$ cat src/rtl/writeback_unit_pkg.sv
// Shared definitions for the writeback stage: load funct3 codes, FSM state type and
// default widths.
package writeback_unit_pkg;

    localparam int unsigned DataWidthDef = 32;
    localparam int unsigned AddrWidthDef = 5;

    localparam logic [2:0] Funct3Lb  = 3'b000;
    localparam logic [2:0] Funct3Lh  = 3'b001;
    localparam logic [2:0] Funct3Lw  = 3'b010;
    localparam logic [2:0] Funct3Lbu = 3'b100;
    localparam logic [2:0] Funct3Lhu = 3'b101;

    typedef enum logic [0:0] {
        IDLE,
        WAIT_MEM
    } wb_state_e;

endpackage

$ cat src/rtl/writeback_unit_load_extract.sv
// Combinational load data extraction: selects byte/half/word from an aligned memory word,
// extends it, and flags illegal funct3 codes and misaligned accesses.
module load_extract
    import writeback_unit_pkg::*;
#(
    parameter int unsigned DATA_WIDTH = DataWidthDef
) (
    input  logic [2:0]            funct3,
    input  logic [1:0]            addr_lo,
    input  logic [DATA_WIDTH-1:0] rdata,
    output logic [DATA_WIDTH-1:0] value,
    output logic                  illegal,
    output logic                  misaligned
);

    logic [7:0]  byte_sel;
    logic [15:0] half_sel;

    always_comb begin
        unique case (addr_lo)
            2'd0:    byte_sel = rdata[7:0];
            2'd1:    byte_sel = rdata[15:8];
            2'd2:    byte_sel = rdata[23:16];
            default: byte_sel = rdata[31:24];
        endcase
        half_sel = addr_lo[1] ? rdata[31:16] : rdata[15:0];
    end

    always_comb begin
        value      = '0;
        illegal    = 1'b0;
        misaligned = 1'b0;
        case (funct3)
            Funct3Lb:  value = {{(DATA_WIDTH-8){byte_sel[7]}}, byte_sel};
            Funct3Lbu: value = {{(DATA_WIDTH-8){1'b0}}, byte_sel};
            Funct3Lh: begin
                value      = {{(DATA_WIDTH-16){half_sel[15]}}, half_sel};
                misaligned = addr_lo[0];
            end
            Funct3Lhu: begin
                value      = {{(DATA_WIDTH-16){1'b0}}, half_sel};
                misaligned = addr_lo[0];
            end
            Funct3Lw: begin
                value      = rdata;
                misaligned = (addr_lo != 2'd0);
            end
            default:   illegal = 1'b1;
        endcase
    end

endmodule

$ cat src/rtl/writeback_unit.sv
// Writeback stage: retires EXU results and LSU load returns onto the register file write
// port through registered outputs, and raises a read-after-write stall for decode.
module writeback_unit
    import writeback_unit_pkg::*;
#(
    parameter int unsigned DATA_WIDTH = DataWidthDef,
    parameter int unsigned ADDR_WIDTH = AddrWidthDef
) (
    input  logic                  clk,
    input  logic                  rst,
    input  logic                  exu_valid,
    output logic                  exu_ready,
    input  logic [ADDR_WIDTH-1:0] exu_rd,
    input  logic                  exu_wen,
    input  logic [DATA_WIDTH-1:0] exu_data,
    input  logic                  exu_is_load,
    input  logic [2:0]            exu_ld_funct3,
    input  logic [1:0]            exu_addr_lo,
    input  logic                  lsu_rvalid,
    input  logic [DATA_WIDTH-1:0] lsu_rdata,
    input  logic                  lsu_rerr,
    input  logic [ADDR_WIDTH-1:0] hz_raddr1,
    input  logic [ADDR_WIDTH-1:0] hz_raddr2,
    output logic                  hz_stall,
    output logic                  rf_wen,
    output logic [ADDR_WIDTH-1:0] rf_waddr,
    output logic [DATA_WIDTH-1:0] rf_wdata,
    output logic                  wb_done,
    output logic                  wb_err
);

    wb_state_e             state_q, state_d;
    logic [ADDR_WIDTH-1:0] ld_rd_q, ld_rd_d;
    logic                  ld_wen_q, ld_wen_d;
    logic [2:0]            ld_funct3_q, ld_funct3_d;
    logic [1:0]            ld_addr_lo_q, ld_addr_lo_d;

    logic                  rf_wen_d, wb_done_d, wb_err_d;
    logic [ADDR_WIDTH-1:0] rf_waddr_d;
    logic [DATA_WIDTH-1:0] rf_wdata_d;

    logic [DATA_WIDTH-1:0] ld_value;
    logic                  ld_illegal, ld_misaligned;

    load_extract #(
        .DATA_WIDTH (DATA_WIDTH)
    ) u_load_extract (
        .funct3     (ld_funct3_q),
        .addr_lo    (ld_addr_lo_q),
        .rdata      (lsu_rdata),
        .value      (ld_value),
        .illegal    (ld_illegal),
        .misaligned (ld_misaligned)
    );

    assign exu_ready = (state_q == IDLE);

    always_comb begin
        state_d      = state_q;
        ld_rd_d      = ld_rd_q;
        ld_wen_d     = ld_wen_q;
        ld_funct3_d  = ld_funct3_q;
        ld_addr_lo_d = ld_addr_lo_q;
        rf_wen_d     = 1'b0;
        rf_waddr_d   = '0;
        rf_wdata_d   = '0;
        wb_done_d    = 1'b0;
        wb_err_d     = 1'b0;

        unique case (state_q)
            IDLE: begin
                if (exu_valid) begin
                    if (exu_is_load) begin
                        ld_rd_d      = exu_rd;
                        ld_wen_d     = exu_wen;
                        ld_funct3_d  = exu_ld_funct3;
                        ld_addr_lo_d = exu_addr_lo;
                        state_d      = WAIT_MEM;
                    end else begin
                        rf_wen_d   = exu_wen && (exu_rd != '0);
                        rf_waddr_d = exu_rd;
                        rf_wdata_d = exu_data;
                        wb_done_d  = 1'b1;
                    end
                end
            end
            WAIT_MEM: begin
                if (lsu_rvalid) begin
                    state_d    = IDLE;
                    wb_done_d  = 1'b1;
                    rf_waddr_d = ld_rd_q;
                    // Faulting loads retire with an error pulse and never touch the register.
                    if (lsu_rerr || ld_illegal || ld_misaligned) begin
                        wb_err_d = 1'b1;
                    end else begin
                        rf_wen_d   = ld_wen_q && (ld_rd_q != '0);
                        rf_wdata_d = ld_value;
                    end
                end
            end
            default: state_d = IDLE;
        endcase
    end

    always_ff @(posedge clk) begin
        if (rst) begin
            state_q      <= IDLE;
            ld_rd_q      <= '0;
            ld_wen_q     <= 1'b0;
            ld_funct3_q  <= '0;
            ld_addr_lo_q <= '0;
            rf_wen       <= 1'b0;
            rf_waddr     <= '0;
            rf_wdata     <= '0;
            wb_done      <= 1'b0;
            wb_err       <= 1'b0;
        end else begin
            state_q      <= state_d;
            ld_rd_q      <= ld_rd_d;
            ld_wen_q     <= ld_wen_d;
            ld_funct3_q  <= ld_funct3_d;
            ld_addr_lo_q <= ld_addr_lo_d;
            rf_wen       <= rf_wen_d;
            rf_waddr     <= rf_waddr_d;
            rf_wdata     <= rf_wdata_d;
            wb_done      <= wb_done_d;
            wb_err       <= wb_err_d;
        end
    end

    // rf_wen is already gated by rd != 0, so register 0 can never stall.
    always_comb begin
        hz_stall = 1'b0;
        if (state_q == WAIT_MEM && ld_wen_q && ld_rd_q != '0 &&
            (hz_raddr1 == ld_rd_q || hz_raddr2 == ld_rd_q)) begin
            hz_stall = 1'b1;
        end
        if (rf_wen && (hz_raddr1 == rf_waddr || hz_raddr2 == rf_waddr)) begin
            hz_stall = 1'b1;
        end
    end

endmodule

$ cat config.mk
export PLATFORM = asap7
export DESIGN_NAME = writeback_unit
export DESIGN_NICKNAME = d
export VERILOG_FILES = /design/src/rtl/writeback_unit_pkg.sv /design/src/rtl/writeback_unit_load_extract.sv /design/src/rtl/writeback_unit.sv
export SDC_FILE = /design/constraint.sdc
export NUM_CORES = 1
export LEC_CHECK = 0
export BUFFER_PORTS_ARGS = -buffer_cell BUFx4_ASAP7_75t_R
export CAP_MARGIN = 40
export CORE_AREA = 1.2 1.2 10.1 10.3
export CORNER = BC
export DETAILED_ROUTE_END_ITERATION = 6
export DIE_AREA = 0 0 11.3 11.5
export GPL_ROUTABILITY_DRIVEN = 0
export PLACE_DENSITY = 0.85
export RECOVER_POWER = 100
export REMOVE_ABC_BUFFERS = 1
export SLEW_MARGIN = 10
export SYNTH_ARGS = -nofsm -noshare
export SYNTH_HDL_FRONTEND = slang
export SYNTH_SLANG_ARGS = --single-unit
$ cat constraint.sdc
# times in ps, capacitances in fF
create_clock -name clk -period 350 [get_ports clk]
set_input_delay 0 -clock clk [delete_from_list [all_inputs] [get_ports clk]]
set_output_delay 0 -clock clk [all_outputs]
set_load 2 [all_outputs]
$ cat asap7_excerpts/config.mk
# Excerpt of asap7/config.mk
# A value set with ?= is a default, which the design's own settings replace.
export DONT_USE_CELLS          = *x1p*_ASAP7* *xp*_ASAP7*
export DONT_USE_CELLS          += SDF* ICG*
export IO_PLACER_H             ?= M4
export IO_PLACER_V             ?= M5
export MIN_ROUTING_LAYER       ?= M2
export MIN_CLK_ROUTING_LAYER   ?= M4
export MAX_ROUTING_LAYER       ?= M7
$ cat asap7_excerpts/tech.lef
# Excerpt of asap7/lef/asap7_tech_1x_201209.lef
LAYER M1
  TYPE ROUTING ;
  DIRECTION VERTICAL ;
  PITCH 0.036 ;
  WIDTH 0.018 ;
END M1
LAYER M2
  TYPE ROUTING ;
  DIRECTION HORIZONTAL ;
  WIDTH 0.018 ;
  PITCH 0.045 0.036 ;
END M2
LAYER M3
  TYPE ROUTING ;
  DIRECTION VERTICAL ;
  PITCH 0.036 ;
  WIDTH 0.018 ;
END M3
LAYER M4
  TYPE ROUTING ;
  DIRECTION HORIZONTAL ;
  PITCH 0.048 ;
  WIDTH 0.024 ;
END M4
LAYER M5
  TYPE ROUTING ;
  DIRECTION VERTICAL ;
  PITCH 0.048 ;
  WIDTH 0.024 ;
END M5
LAYER M6
  TYPE ROUTING ;
  DIRECTION HORIZONTAL ;
  PITCH 0.064 ;
  WIDTH 0.032 ;
END M6
LAYER M7
  TYPE ROUTING ;
  DIRECTION VERTICAL ;
  PITCH 0.064 ;
  WIDTH 0.032 ;
  TYPE ROUTING ;
  DIRECTION VERTICAL ;
END M7
# Excerpt of asap7/lef/asap7sc7p5t_28_R_1x_220121a.lef
SITE asap7sc7p5t
  CLASS CORE ;
  SIZE 0.054 BY 0.270 ;
END asap7sc7p5t
$ cat asap7_excerpts/setRC.tcl
# Excerpt of asap7/setRC.tcl
# Resistance in kohm and capacitance in fF, per um of wire. Final timing uses extracted values instead.
set_layer_rc -layer M2 -resistance 4.62311E-02 -capacitance 1.84542E-01
set_layer_rc -layer M3 -resistance 3.63251E-02 -capacitance 1.53955E-01
set_layer_rc -layer M4 -resistance 2.03083E-02 -capacitance 1.89434E-01
set_layer_rc -layer M5 -resistance 1.93005E-02 -capacitance 1.71593E-01
set_layer_rc -layer M6 -resistance 1.18619E-02 -capacitance 1.76146E-01
set_layer_rc -layer M7 -resistance 1.25311E-02 -capacitance 1.47030E-01
set_wire_rc -signal -resistance 3.23151E-02 -capacitance 1.73323E-01
set_wire_rc -clock -resistance 5.13971E-02 -capacitance 1.44549E-01
$ cat asap7_excerpts/cells.lib
/* Excerpt of the cell library that the flow read, with its values unchanged. It holds, for a
   selection of cell families, the type with the most total area after synthesis of the first run.
   Some cells of the worst setup path after synthesis of the first run are included. Delay tables
   are given for some arcs of that path, cut to the rows and columns near its slews and loads. The
   other tables are samples, cut to their first index points. Units and nominal conditions, the same
   in each file, are given once. Other cells, attributes and tables are omitted. */
/* asap7/lib/NLDM/asap7sc7p5t_AO_RVT_FF_nldm_211120.lib.gz */
library (asap7sc7p5t_AO_RVT_FF_nldm_211120) {
  delay_model : table_lookup;
  capacitive_load_unit (1,ff);
  leakage_power_unit : "1pW";
  time_unit : "1ps";
  voltage_unit : "1V";
  nom_temperature : 0;
  nom_voltage : 0.77;
  operating_conditions (PVT_0P77V_0C) {
    process : 1;
    temperature : 0;
    voltage : 0.77;
  }
  lu_table_template (delay_template_7x7_x1) {
    variable_1 : input_net_transition;
    variable_2 : total_output_net_capacitance;
  }
  cell (AO32x1_ASAP7_75t_R) {
    area : 0.11664;
    leakage_power () {
      value : 81.0493;
    }
    pin (Y) {
      direction : output;
      function : "(A1 * A2 * A3) + (B1 * B2)";
    }
    pin (A1) {
      direction : input;
      capacitance : 0.555933;
      rise_capacitance : 0.551033;
      fall_capacitance : 0.555933;
    }
    pin (A2) {
      direction : input;
      capacitance : 0.469737;
      rise_capacitance : 0.469737;
      fall_capacitance : 0.466388;
    }
    pin (A3) {
      direction : input;
      capacitance : 0.517448;
      rise_capacitance : 0.517448;
      fall_capacitance : 0.513832;
    }
    pin (B1) {
      direction : input;
      capacitance : 0.485909;
      rise_capacitance : 0.485159;
      fall_capacitance : 0.485909;
    }
    pin (B2) {
      direction : input;
      capacitance : 0.443089;
      rise_capacitance : 0.443089;
      fall_capacitance : 0.437955;
    }
  }
  cell (AOI21x1_ASAP7_75t_R) {
    area : 0.11664;
    pin (Y) {
      direction : output;
      function : "(!A1 * !B) + (!A2 * !B)";
      timing () {
        related_pin : "A2";
        timing_sense : negative_unate;
        timing_type : combinational;
        cell_rise (delay_template_7x7_x1) {
          index_1 ("5, 10");
          index_2 ("1.44, 2.88, 5.76");
          values ( \
            "9.43794, 13.1391, 20.4504", \
            "10.6628, 14.3608, 21.6687" \
          );
        }
      }
    }
    pin (A1) {
      direction : input;
      capacitance : 1.23979;
      rise_capacitance : 1.22328;
      fall_capacitance : 1.23979;
    }
    pin (A2) {
      direction : input;
      capacitance : 1.08977;
      rise_capacitance : 1.08884;
      fall_capacitance : 1.08977;
    }
    pin (B) {
      direction : input;
      capacitance : 1.24162;
      rise_capacitance : 1.24162;
      fall_capacitance : 1.23913;
    }
  }
}
/* asap7/lib/NLDM/asap7sc7p5t_INVBUF_RVT_FF_nldm_220122.lib.gz */
library (asap7sc7p5t_INVBUF_RVT_FF_nldm_211120) {
  lu_table_template (delay_template_7x7_x1) {
    variable_1 : input_net_transition;
    variable_2 : total_output_net_capacitance;
  }
  cell (BUFx2_ASAP7_75t_R) {
    area : 0.0729;
    pin (Y) {
      direction : output;
      function : "A";
      timing () {
        related_pin : "A";
        timing_sense : positive_unate;
        timing_type : combinational;
        cell_rise (delay_template_7x7_x1) {
          index_1 ("10, 20, 40");
          index_2 ("1.44, 2.88, 5.76, 11.52");
          values ( \
            "14.375, 16.6819, 20.7855, 28.5441", \
            "17.1077, 19.4002, 23.4934, 31.2509", \
            "20.8177, 23.184, 27.2907, 35.1222" \
          );
        }
      }
    }
    pin (A) {
      direction : input;
      capacitance : 0.577042;
      rise_capacitance : 0.577042;
      fall_capacitance : 0.576706;
    }
  }
  cell (INVx1_ASAP7_75t_R) {
    area : 0.04374;
    leakage_power () {
      value : 32.6162;
    }
    pin (Y) {
      direction : output;
      function : "!A";
    }
    pin (A) {
      direction : input;
      capacitance : 0.683716;
      rise_capacitance : 0.683678;
      fall_capacitance : 0.683716;
    }
  }
}
/* asap7/lib/NLDM/asap7sc7p5t_SIMPLE_RVT_FF_nldm_211120.lib.gz */
library (asap7sc7p5t_SIMPLE_RVT_FF_nldm_250407) {
  lu_table_template (delay_template_7x7) {
    variable_1 : input_net_transition;
    variable_2 : total_output_net_capacitance;
  }
  cell (AND2x2_ASAP7_75t_R) {
    area : 0.08748;
    pin (Y) {
      direction : output;
      function : "(A * B)";
      timing () {
        related_pin : "B";
        timing_sense : positive_unate;
        timing_type : combinational;
        cell_rise (delay_template_7x7) {
          index_1 ("20, 40");
          index_2 ("2.88, 5.76, 11.52");
          values ( \
            "21.1732, 25.5252, 33.439", \
            "24.7497, 29.1523, 37.1895" \
          );
        }
      }
    }
    pin (A) {
      direction : input;
      capacitance : 0.565527;
      rise_capacitance : 0.565527;
      fall_capacitance : 0.554236;
    }
    pin (B) {
      direction : input;
      capacitance : 0.577011;
      rise_capacitance : 0.576139;
      fall_capacitance : 0.577011;
    }
  }
  cell (NAND2x1_ASAP7_75t_R) {
    area : 0.08748;
    pin (Y) {
      direction : output;
      function : "(!A) + (!B)";
      timing () {
        related_pin : "B";
        timing_sense : negative_unate;
        timing_type : combinational;
        cell_fall (delay_template_7x7) {
          index_1 ("5, 10");
          index_2 ("0.72, 1.44");
          values ( \
            "5.07962, 6.60964", \
            "6.2146, 8.04685" \
          );
        }
      }
    }
    pin (A) {
      direction : input;
      capacitance : 1.07898;
      rise_capacitance : 1.07898;
      fall_capacitance : 1.04531;
    }
    pin (B) {
      direction : input;
      capacitance : 1.08055;
      rise_capacitance : 1.07894;
      fall_capacitance : 1.08055;
    }
  }
  cell (XNOR2x2_ASAP7_75t_R) {
    area : 0.16038;
    cell_leakage_power : 154.365;
    leakage_power () {
      value : 154.365;
    }
    pin (Y) {
      direction : output;
      function : "(A * B) + (!A * !B)";
    }
    pin (A) {
      direction : input;
      capacitance : 1.08224;
      rise_capacitance : 1.07583;
      fall_capacitance : 1.08224;
    }
    pin (B) {
      direction : input;
      capacitance : 1.01434;
      rise_capacitance : 1.01434;
      fall_capacitance : 0.918217;
    }
  }
}
/* asap7/lib/NLDM/asap7sc7p5t_SEQ_RVT_FF_nldm_220123.lib */
library (asap7sc7p5t_SEQ_RVT_FF_nldm_220123) {
  lu_table_template (delay_template_7x7) {
    variable_1 : input_net_transition;
    variable_2 : total_output_net_capacitance;
  }
  power_lut_template (passive_power_template_7x1) {
    variable_1 : input_transition_time;
  }
  cell (DFFHQNx1_ASAP7_75t_R) {
    area : 0.2916;
    leakage_power () {
      value : 150.698;
    }
    pin (QN) {
      direction : output;
      function : "IQN";
      timing () {
        related_pin : "CLK";
        timing_sense : non_unate;
        timing_type : rising_edge;
        cell_rise (delay_template_7x7) {
          index_1 ("5, 10");
          index_2 ("0.72, 1.44, 2.88");
          values ( \
            "33.7549, 37.0862, 42.5329", \
            "35.3278, 38.6193, 44.0722" \
          );
        }
      }
    }
    pin (CLK) {
      direction : input;
      capacitance : 0.52201;
      rise_capacitance : 0.517449;
      fall_capacitance : 0.52201;
      internal_power () {
        when : "(!D * !QN)";
        fall_power (passive_power_template_7x1) {
          index_1 ("5, 10");
          values ( \
            "0.729938, 0.724046" \
          );
        }
      }
    }
    pin (D) {
      direction : input;
      capacitance : 0.62135;
      rise_capacitance : 0.62135;
      fall_capacitance : 0.619256;
    }
    ff (IQN,IQNN) {
      clocked_on : "CLK";
      next_state : "!D";
    }
  }
}
The excerpt's cells in the synthesized netlist of the first run:

Instances and area
* DFFHQNx1: count 52, area 15.163 um^2
* AO32x1: count 34, area 3.966 um^2
* XNOR2x2: count 20, area 3.208 um^2
* INVx1: count 62, area 2.712 um^2
* NAND2x1: count 22, area 1.925 um^2
* BUFx2: count 19, area 1.385 um^2
* AND2x2: count 13, area 1.137 um^2
* AOI21x1: count 1, area 0.117 um^2
* types not in the excerpt (18): count 103, area 11.737 um^2
* total: count 326, area 41.349 um^2

Slew, load and delay along the worst setup path after synthesis of the first run:

Ideal clock, no wire load.

* path kind: flip-flop to flip-flop
* launch clock arrival: 0.0 ps

Arc by arc
* DFFHQNx1: pins CLK -> QN, transitions rise -> rise, input slew 0.0 ps, load 2.86 fF, cell delay 40.9 ps
* BUFx2: pins A -> Y, transitions rise -> rise, input slew 25.8 ps, load 6.22 fF, cell delay 25.2 ps
* AND2x2: pins A -> Y, transitions rise -> rise, input slew 21.7 ps, load 1.71 fF, cell delay 18.1 ps
* NAND2x1: pins B -> Y, transitions rise -> fall, input slew 9.5 ps, load 1.09 fF, cell delay 7.0 ps
* AOI21x1: pins A2 -> Y, transitions fall -> rise, input slew 8.7 ps, load 4.96 fF, cell delay 19.3 ps
* AND2x2: pins B -> Y, transitions rise -> rise, input slew 33.7 ps, load 3.40 fF, cell delay 24.4 ps
* BUFx2: pins A -> Y, transitions rise -> rise, input slew 14.7 ps, load 4.70 fF, cell delay 20.5 ps
* AO32x1: pins A2 -> Y, transitions rise -> rise, input slew 17.0 ps, load 0.62 fF, cell delay 18.9 ps

* arrival time: 174.4 ps
* data required time: 334.6 ps
* slack: 160.3 ps

==> results of run 1 <==
registers in the layout, indices dropped and copies added, names as in the netlist:
signal	flops
ld_funct3_q	3
ld_wen_q	1
ld_rd_q	5
wb_done	1
wb_err	1
ld_addr_lo_q	2
rf_wen	1
rf_wdata	32
state_q	1
rf_waddr	5
cells in the final DEF (no fill, tap or decap), types with 2 or more instances in the layout:
| cell type | count |
|---|---|
| AND2x2 | 13 |
| AND3x1 | 3 |
| AND4x1 | 3 |
| AO211x2 | 2 |
| AO21x1 | 26 |
| AO221x1 | 9 |
| AO222x2 | 6 |
| AO22x1 | 7 |
| AO32x1 | 34 |
| BUFx2 | 135 |
| BUFx4 | 132 |
| DFFHQNx1 | 52 |
| INVx1 | 63 |
| NAND2x1 | 22 |
| NOR2x1 | 5 |
| OA211x2 | 22 |
| OR2x2 | 2 |
| OR3x1 | 4 |
| OR5x1 | 5 |
| XNOR2x2 | 20 |
per-layer routing:
layer  track usage [%]  wire length, um  up-vias
M6                   0                0        0
M3                23.0              602      353
M4                2.95              149       88
M7                   0                0        -
M2                22.1              362     2155
M5                5.53              103        2
M1                   -                -     1652
cell families (layout without fill, tap and decap cells):
group | count (synthesis) | after routing
DFF | 52 | 52
and+or+nand+nor | 59 | 59
xor gates and xnor gates | 20 | 20
buffers and inverters | 87 | 332
AOI/OAI and AO/OA | 108 | 108
report_power, final:
group,switching [mW],total (mW),leakage (nW),internal (mW)
sequential,0.0103,0.246,8.51,0.235
combinational,0.0704,0.194,32.6,0.123
clock,0.0724,0.141,0.805,0.0682
per-stage QoR:
step / area, um2 / instances
4_1_cts: 63.5 / 614
3_5_place_dp: 54.8 / 501
3_3_place_gp: 54.8 / 501
5_1_grt: 65.1 / 637
2_1_floorplan: 39.4 / 302
6_report: 65.1 / 637
path summary, 6_finish.rpt:
kind | from | endpoint | slack, ps | depth (start not counted)
hold / removal | rst | state_q | 2 | 5
setup / recovery | ld_addr_lo_q[1] | rf_wdata[8] | 71 | 7
setup reg to reg | ld_addr_lo_q[1] | rf_wdata[8] | 71 | 7
hold reg to reg | ld_wen_q | ld_wen_q | 57 | 2
critical path, stage by stage, from the launching register on:
cell and delay [ps]:
DFFHQNx1 44, BUFx2 38, INVx1 46, AO211x2 36
AND4x1 39, AO221x1 23, AO32x1 19, BUFx2 15
what timing repair did:
item	4_1_cts	5_1_grt
endpoints found under the setup margin	0	0
hold buffers	105	23
hold endpoints to repair	50	14
final cells by class:
class                   count  area share [%]
repair buffers            261            35.1
multi-input cells         187            32.9
inverters                  63            4.23
clock buffers               8            1.52
flip-flops and latches     52            23.3
well taps                  66            2.96
==> reports/metrics.cfg, run 1 <==
[sta]
report.final.slew_viol_count = 0
fin_crit_sh_pct = 79.7
setup_ws_ps = 71.2
rsz0062_at_grt = no
whs_ps = 1.73
fin_skew_ps = 3.68
period_needed_ps = 279
finalHoldViolations = 0
worstMarginPinSlew_ps = 167
fmax_ghz = 3.59
relSlewSlack_pct = 47.9
setup_viol = 0
setup_tns_ps = 0

[die]
die_h_um = 11.5
die_area_um2 = 130
ios = 133
rows = 33
start_util_pct = 52.4
core_area_um2 = 78.9
die_w_um = 11.3

[synth]
yosysTopAreaCellShare_pct = 36.7
synth_common_cells = INVx1 (62), DFFHQNx1 (52), AO32x1 (34), AO21x1 (26)
synth-seq-cells = 52
synth-adder-area-share_pct = 0
yosysTopAreaCell = DFFHQNx1
synthSimpleGateAreaFrac_pct = 13.2
yosysSeqAreaShare_pct = 36.7
syn_inst = 326
ys.warnings.count = 1
synth_compound_area_share_pct = 30.9
synthXorXnorAreaFrac_pct = 7.76
syn_avg_cell_area_um2 = 0.127
ys.flop_type = DFFHQNx1
synth_comb_area_leader = compound AO/OA/AOI/OAI gates
synth.area.top_cells = DFFHQNx1 (37%), AO32x1 (9.6%), XNOR2x2 (7.8%), INVx1 (6.6%), OA211x2 (6.2%)
yosys.cell_types.count = 26
synth_most_common_cell = INVx1
async_flop_share_pct = 0
syn-cell-area_um2 = 41.3

[worst_setup_path]
crit_required_ps = 386
critPathLaunchType = flip-flop
path_class = flip-flop to flip-flop
worstPathMaxFanout = 25
crit_path_end_kind = flip-flop
critPathArrivalTime_ps = 315

[finish]
regArea_um2 = 15.2
multiInputGateArea_um2 = 21.4
drive_above_1_share_pct = 58.8
area_growth_pct = 57.5
utilization_pct = 82.5
fillers = 314
fin_nets = 661
n_antenna_cell = 0

[min_path]
hp-class = primary input to flip-flop

[cts]
cts_buffers = 5
cts_tree = built
insertion_delay_ps = 42
cts_resized = 0
cts.sinks = 52
cts.path.max_buffers = 2
clk_pin_slew_ps = 33
cts_setup_buffers = 0
cts_root_buf = BUFx2
htree_levels = 2

[route]
drc_errors = 0
wirelength_um = 1220
antenna_left = 0
vias = 4250
via_per_inst = 6.67
drt_iter0_markers = 140
wl_per_cell_um = 1.91
firstDrtPassIters = 4

[grt]
grt_max_degree = 39
grt_pass1_wl_um = 1870
gr-usage-all-layers_pct = 11.0
grt-ovfl-total = 0
grt_pass1_vias = 4083

[pwr]
vdd_drop_max_mv = 4.04
p_per_area_nw_per_um2 = 8900
leakage_nw = 41.9
totalPowerFinal_mw = 0.580

[place]
preCtsSetupSlack_ps = 114
hpwl_um = 824
port-buffer-count = 132

[job]
maxCapViolations = 0

[status]
outcome = finished, final reports clean

Power figures use the tool's default switching activity.
==> run 2: changes to the inputs <==
--- a/config.mk
+++ b/config.mk
@@ -7,12 +7,12 @@
 export LEC_CHECK = 0
 export BUFFER_PORTS_ARGS = -buffer_cell BUFx4_ASAP7_75t_R
 export CAP_MARGIN = 40
-export CORE_AREA = 1.2 1.2 10.1 10.3
+export CORE_AREA = 1.2 1.2 10.9 11.1
 export CORNER = BC
 export DETAILED_ROUTE_END_ITERATION = 6
-export DIE_AREA = 0 0 11.3 11.5
+export DIE_AREA = 0 0 12.1 12.3
 export GPL_ROUTABILITY_DRIVEN = 0
-export PLACE_DENSITY = 0.85
+export PLACE_DENSITY = 0.76
 export RECOVER_POWER = 100
 export REMOVE_ABC_BUFFERS = 1
 export SLEW_MARGIN = 10
==> constraint.sdc (replaced) <==
# times in ps, capacitances in fF
create_clock -name clk -period 230 [get_ports clk]
set_input_delay 0 -clock clk [delete_from_list [all_inputs] [get_ports clk]]
set_output_delay 0 -clock clk [all_outputs]
set_load 2 [all_outputs]
==> run 2 against run 1 <==
Net effect:
- critical path depth grew 1
- sequential cell count is the same
- sequential share of layout area shrank 0.45 points
- clock power grew 68%
- critical path type unchanged
==> reports/metrics.cfg, run 2 (synthesis gave the netlist of run 1 again) <==
[sta]
fmax_ghz = 4.59  ; was 3.59 GHz
relSlewSlack_pct = 81.8  ; was 47.9%
fin_crit_sh_pct = 94.7  ; was 79.7%
worstMarginPinSlew_ps = 58.2  ; was 167 ps
period_needed_ps = 218  ; was 279 ps
report.final.slew_viol_count = 0  ; unchanged
rsz0062_at_grt = no  ; unchanged
fin_skew_ps = 5.72  ; was 3.68 ps
finalHoldViolations = 0  ; unchanged
setup_viol = 0  ; unchanged

[worst_setup_path]
crit_path_end_kind = flip-flop  ; unchanged
r2r-start = ld_addr_lo_q[1]  ; unchanged
critPathLaunchType = flip-flop  ; unchanged
worstPathMaxFanout = 21  ; was 25
critPathArrivalTime_ps = 252  ; was 315 ps
crit_required_ps = 264  ; was 386 ps
path_class = flip-flop to flip-flop  ; unchanged
startpoint = ld_addr_lo_q[1]  ; unchanged

[finish]
top_regs = rf_wdata: 32 flops, ld_rd_q: 5 flops, rf_waddr: 5 flops  ; unchanged
largest_reg_flops = 32  ; unchanged
n_antenna_cell = 0  ; unchanged
final_cell_area_um2 = 66.4  ; was 65.1 um2
final_cell_mix = BUFx2 (139), BUFx4 (132), INVx1 (62)  ; was BUFx2 (135), BUFx4 (132), INVx1 (63)
drive_above_1_share_pct = 59.9  ; was 58.8%
fin_nets = 673  ; was 661
regMostFlops = rf_wdata  ; unchanged
area_growth_pct = 60.6  ; was 57.5%
final_common_cell = BUFx2  ; unchanged

[grt]
gr-usage-all-layers_pct = 9.79  ; was 11.0%
grt-ovfl-total = 0  ; unchanged
grt_max_degree = 24  ; was 39
grt_pass1_wl_um = 1910  ; was 1870 um
grt_pass1_vias = 4132  ; was 4083

[cts]
cts_setup_buffers = 0  ; unchanged
clk_pin_slew_ps = 37  ; was 33 ps
cts_buffers = 5  ; unchanged
cts.path.max_buffers = 2  ; unchanged
cts_resized = 0  ; unchanged
cts_root_buf = BUFx2  ; unchanged
hold_buffers = 108  ; was 105
cts.sinks = 52  ; unchanged
htree_levels = 2  ; unchanged
cts_tree = built  ; unchanged
insertion_delay_ps = 45  ; was 42 ps

[pwr]
vdd_drop_max_mv = 4.48  ; was 4.04 mV
totalPowerFinal_mw = 0.910  ; was 0.580 mW
p_per_area_nw_per_um2 = 13700  ; was 8900 nW/um2
leakage_nw = 43.0  ; was 41.9 nW

[place]
port-buffer-count = 132  ; unchanged
hpwl_um = 868  ; was 824 um
place_area_um2 = 55.8  ; was 54.8 um2

[min_path]
hp-class = primary input to flip-flop  ; unchanged
hp-start = exu_ld_funct3[1]  ; was rst

[route]
top_layer = M5
m2_length_um = 409  ; was 362 um
drt_iter0_markers = 212  ; was 140
wirelength_um = 1240  ; was 1220 um
vias = 4231  ; was 4250
drc_errors = 0  ; unchanged
wl_m3_um = 591  ; was 602 um
via_per_inst = 6.46  ; was 6.67
wl_m4_um = 127  ; was 149 um
firstDrtPassIters = 4  ; unchanged
wl_per_cell_um = 1.89  ; was 1.91 um
antenna_left = 0  ; unchanged

[job]
maxCapViolations = 0  ; unchanged

[die]
core_area_um2 = 93.4  ; was 78.9 um2
die_area_um2 = 149  ; was 130 um2
die_w_um = 12.1  ; was 11.3 um
die_h_um = 12.3  ; was 11.5 um
rows = 36  ; was 33
start_util_pct = 44.3  ; was 52.4%
ios = 133  ; unchanged

[status]
outcome = finished, final reports clean  ; unchanged

## run 2: cell type report
cell class / count / area [um2]
Clock inverter: 1 / 0.0729
Sequential cell: 52 / 15.2
Fill cell: 464 / 27.0
Tap cell: 72 / 2.10
Timing Repair Buffer: 273 / 23.9
Multi-Input combinational cell: 187 / 21.4
Clock buffer: 7 / 1.04
Inverter: 63 / 2.77
## run 2: per-layer routing
layer	up-vias	track usage [%]
M6	0	0
M7	-	0
M1	1676	-
M3	316	19.9
M5	0	4.78
M2	2146	20.4
M4	93	2.73
## run 2: worst max-delay path: stages (launching register included)
cell      delay (ps)
DFFHQNx1          59
BUFx3             34
AND2x2            23
NAND2x1            8
AOI21x1           11
BUFx3             24
AO32x1            20
BUFx2             13
AND2x2            14
## run 2: stage by stage
step	TNS [ps]	hold WS [ps]	setup WS, ps	util, %	instances
after global routing	0	0.666	6.34	71.1	655
after global placement	0	13.7	32.6	59.7	516
after floorplan	-214	-3.67	-9.48	-	302
after detailed placement	0	14.0	28.2	59.7	516
final	0	1.49	12.2	71.1	655
after CTS	0	-27.0	17.0	69.3	632
## run 2: final timing paths
kind / slack (ps) / cells past startpoint / end
max: 12 / 8 / rf_wen
min: 1 / 4 / ld_funct3_q[1]
max reg2reg: 12 / 8 / rf_wen
min reg2reg: 58 / 2 / ld_wen_q
## run 2: power by group
| group | total, mW | internal [mW] | switching [mW] |
|---|---|---|---|
| registers | 0.371 | 0.358 | 0.0124 |
| logic | 0.303 | 0.191 | 0.112 |
| clock network | 0.237 | 0.121 | 0.116 |
| total | 0.910 | 0.670 | 0.240 |
==> run 3: changes to the inputs <==
--- a/config.mk
+++ b/config.mk
@@ -5,14 +5,14 @@
 export SDC_FILE = /design/constraint.sdc
 export NUM_CORES = 1
 export LEC_CHECK = 0
-export BUFFER_PORTS_ARGS = -buffer_cell BUFx4_ASAP7_75t_R
 export CAP_MARGIN = 40
-export CORE_AREA = 1.2 1.2 10.9 11.1
+export CORE_AREA = 1.2 1.2 9.9 10.1
 export CORNER = BC
 export DETAILED_ROUTE_END_ITERATION = 6
-export DIE_AREA = 0 0 12.1 12.3
+export DIE_AREA = 0 0 11.1 11.3
+export DONT_BUFFER_PORTS = 1
 export GPL_ROUTABILITY_DRIVEN = 0
-export PLACE_DENSITY = 0.76
+export PLACE_DENSITY = 0.75
 export RECOVER_POWER = 100
 export REMOVE_ABC_BUFFERS = 1
 export SLEW_MARGIN = 10
==> run 3 against run 2 <==
Net effect:
- the flow now finishes with violations (hold timing)
- sequential share of layout area rose by 3.7 points
- power fell by 16%
- critical path type unchanged
- register-to-register slack got worse by 4 ps
- largest power group unchanged
==> reports/metrics.cfg, run 3 (synthesis gave the netlist of run 1 again) <==
[finish]
instances_no_fill = 583  ; was 655
final_common_cell = BUFx2  ; unchanged
fin_nets = 610  ; was 673
top_regs = rf_wdata: 32 flops, ld_rd_q: 5 flops, rf_waddr: 5 flops  ; unchanged
area_growth_pct = 38.2  ; was 60.6%
regMostFlops = rf_wdata  ; unchanged
n_antenna_cell = 0  ; unchanged
utilization_pct = 76.5  ; was 71.1%
largest_reg_flops = 32  ; unchanged
final_cell_mix = BUFx2 (209), INVx1 (62), DFFHQNx1 (51)  ; was BUFx2 (139), BUFx4 (132), INVx1 (62)
drive_above_1_share_pct = 55.1  ; was 59.9%

[sta]
worstMarginPinSlew_ps = 73.8  ; was 58.2 ps
period_needed_ps = 222  ; was 218 ps
fmax_ghz = 4.50  ; was 4.59 GHz
fin_crit_sh_pct = 96.6  ; was 94.7%
fin_skew_ps = 3.57  ; was 5.72 ps
relSlewSlack_pct = 76.9  ; was 81.8%
setup_viol = 0  ; unchanged
finalHoldViolations = 24  ; was 0
whs_ps = -12.3  ; was 1.49 ps
setup_tns_ps = 0  ; unchanged
rsz0062_at_grt = no  ; unchanged
report.final.slew_viol_count = 0  ; unchanged

[worst_setup_path]
r2r_slack_ps = 8  ; was 12 ps
critPathMostFrequentCell = BUFx2
critPathTopFamily = compound AO/OA/AOI/OAI gates  ; was buffers and inverters
crit_path_end_kind = flip-flop  ; unchanged
critPathArrivalTime_ps = 257  ; was 252 ps
max_stage_delay_ps = 57  ; was 59 ps
worstPathMaxFanout = 11  ; was 21
crit_buf_inv = 3  ; unchanged
crit_chain = INVx2 > AO211x2 > AND4x1 > AO221x1 > AO32x1 > BUFx2 > BUFx2  ; was BUFx3 > AND2x2 > NAND2x1 > AOI21x1 > BUFx3 > AO32x1 > BUFx2 > AND2x2
r2r-start = ld_addr_lo_q[1]  ; unchanged
ff2ff_path_depth = 7  ; was 8
path_class = flip-flop to flip-flop  ; unchanged
crit_required_ps = 265  ; was 264 ps
worst_r2r_endpoint = rf_wdata[9]  ; was rf_wen
crit_slowest_cell = DFFHQNx2  ; was DFFHQNx1
critPathLaunchType = flip-flop  ; unchanged

[place]
port-buffer-count = 0  ; was 132
placed_cells = 374  ; was 516
hpwl_um = 758  ; was 868 um

[route]
antenna_left = 0  ; unchanged
vias = 4055  ; was 4231
drc_errors = 0  ; unchanged
firstDrtPassIters = 4  ; unchanged
m2_length_um = 358  ; was 409 um
via_per_inst = 6.96  ; was 6.46
wirelength_um = 1200  ; was 1240 um
drt_iter0_markers = 148  ; was 212
wl_m4_um = 168  ; was 127 um
wl_per_cell_um = 2.07  ; was 1.89 um
wl_m3_um = 567  ; was 591 um

[pwr]
p_per_area_nw_per_um2 = 13300  ; was 13700 nW/um2
totalPowerFinal_mw = 0.762  ; was 0.910 mW
vdd_drop_max_mv = 4.27  ; was 4.48 mV
leakage_nw = 35.0  ; was 43.0 nW

[min_path]
min_path_cells = 3  ; was 4
hp-class = primary input to flip-flop  ; unchanged
hold-path-endpoint = ld_funct3_q[2]  ; was ld_funct3_q[1]
hp-start = exu_ld_funct3[2]  ; was exu_ld_funct3[1]

[cts]
cts_buffers = 5  ; unchanged
cts.path.max_buffers = 2  ; unchanged
cts.sinks = 52  ; unchanged
htree_levels = 2  ; unchanged
cts_root_buf = BUFx2  ; unchanged
insertion_delay_ps = 42  ; was 45 ps
cts_tree = built  ; unchanged
clk_pin_slew_ps = 32  ; was 37 ps
cts_setup_buffers = 0  ; unchanged

[grt]
grt-ovfl-total = 0  ; unchanged
grt_pass1_vias = 3445  ; was 4132
grt_max_degree = 39  ; was 24
gr-usage-all-layers_pct = 9.73  ; was 9.79%
grt_pass1_wl_um = 1560  ; was 1910 um

[die]
die_w_um = 11.1  ; was 12.1 um
die_area_um2 = 125  ; was 149 um2
core_area_um2 = 74.6  ; was 93.4 um2
ios = 133  ; unchanged
die_h_um = 11.3  ; was 12.3 um
rows = 32  ; was 36
start_util_pct = 55.4  ; was 44.3%

[job]
maxCapViolations = 0  ; unchanged

[status]
violations = hold timing
outcome = complete, but fails checks  ; was finished, final reports clean

## run 3: cell types whose count changed in the layout (fill, tap and decap cells not counted), sizes merged
cell	before	now
INV	64	65
BUF	280	215
## run 3: metrics by stage
| stage | setup WS, ps | instance area, um2 |
|---|---|---|
| 4_1_cts | 6.65 | 49.8 |
| 2_1_floorplan | -9.48 | 39.4 |
| 5_1_grt | 3.00 | 57.1 |
| 6_report | 7.80 | 57.1 |
| 3_5_place_dp | 29.7 | 41.9 |
| 3_3_place_gp | 32.0 | 41.9 |
## run 3: final cells by class
type	instances	area (um2)
multi-input combinational	187	21.4
tap	64	1.87
inverter	63	2.77
clock inverter	2	0.146
clock buffer	5	0.365
timing repair buffer	210	15.4
sequential	52	15.2
fill	363	17.5
## run 3: report_power, final
group          internal, mW  leakage, nW  switching [mW]  total, mW
Sequential            0.358         8.55          0.0127      0.371
Clock                0.0351        0.315           0.109      0.144
Combinational         0.148         26.2          0.0990      0.247
## run 3: timing repair
action                                 CTS  global route
resized for setup                        0             1
hold buffers                           101           101
endpoints found under the hold margin   52            43
setup endpoints to repair                0             1
## run 3: worst max path at each step
stage,start,endpoint,cells past startpoint
5_1_grt,ld_addr_lo_q[1],rf_wdata[27],8
2_1_floorplan,ld_addr_lo_q[1],rf_wdata[16],5
3_3_place_gp,ld_addr_lo_q[1],rf_wen,7
6_report,ld_addr_lo_q[1],rf_wdata[9],7
3_5_place_dp,ld_addr_lo_q[1],rf_wen,7
4_1_cts,ld_addr_lo_q[1],rf_wen,9
## run 3: tightest hold or removal path, cell delays in order
cell     delay (ps)
BUFx2            10
OA211x2          20
BUFx2            13
## run 3: metal layers
layer	track usage, %	up-vias	part of all wire [%]
M1	-	1549	-
M5	4.91	2	9.0
M2	20.4	2056	30
M3	18.3	366	47
M7	0	-	0
M4	4.24	82	14
M6	0	0	0
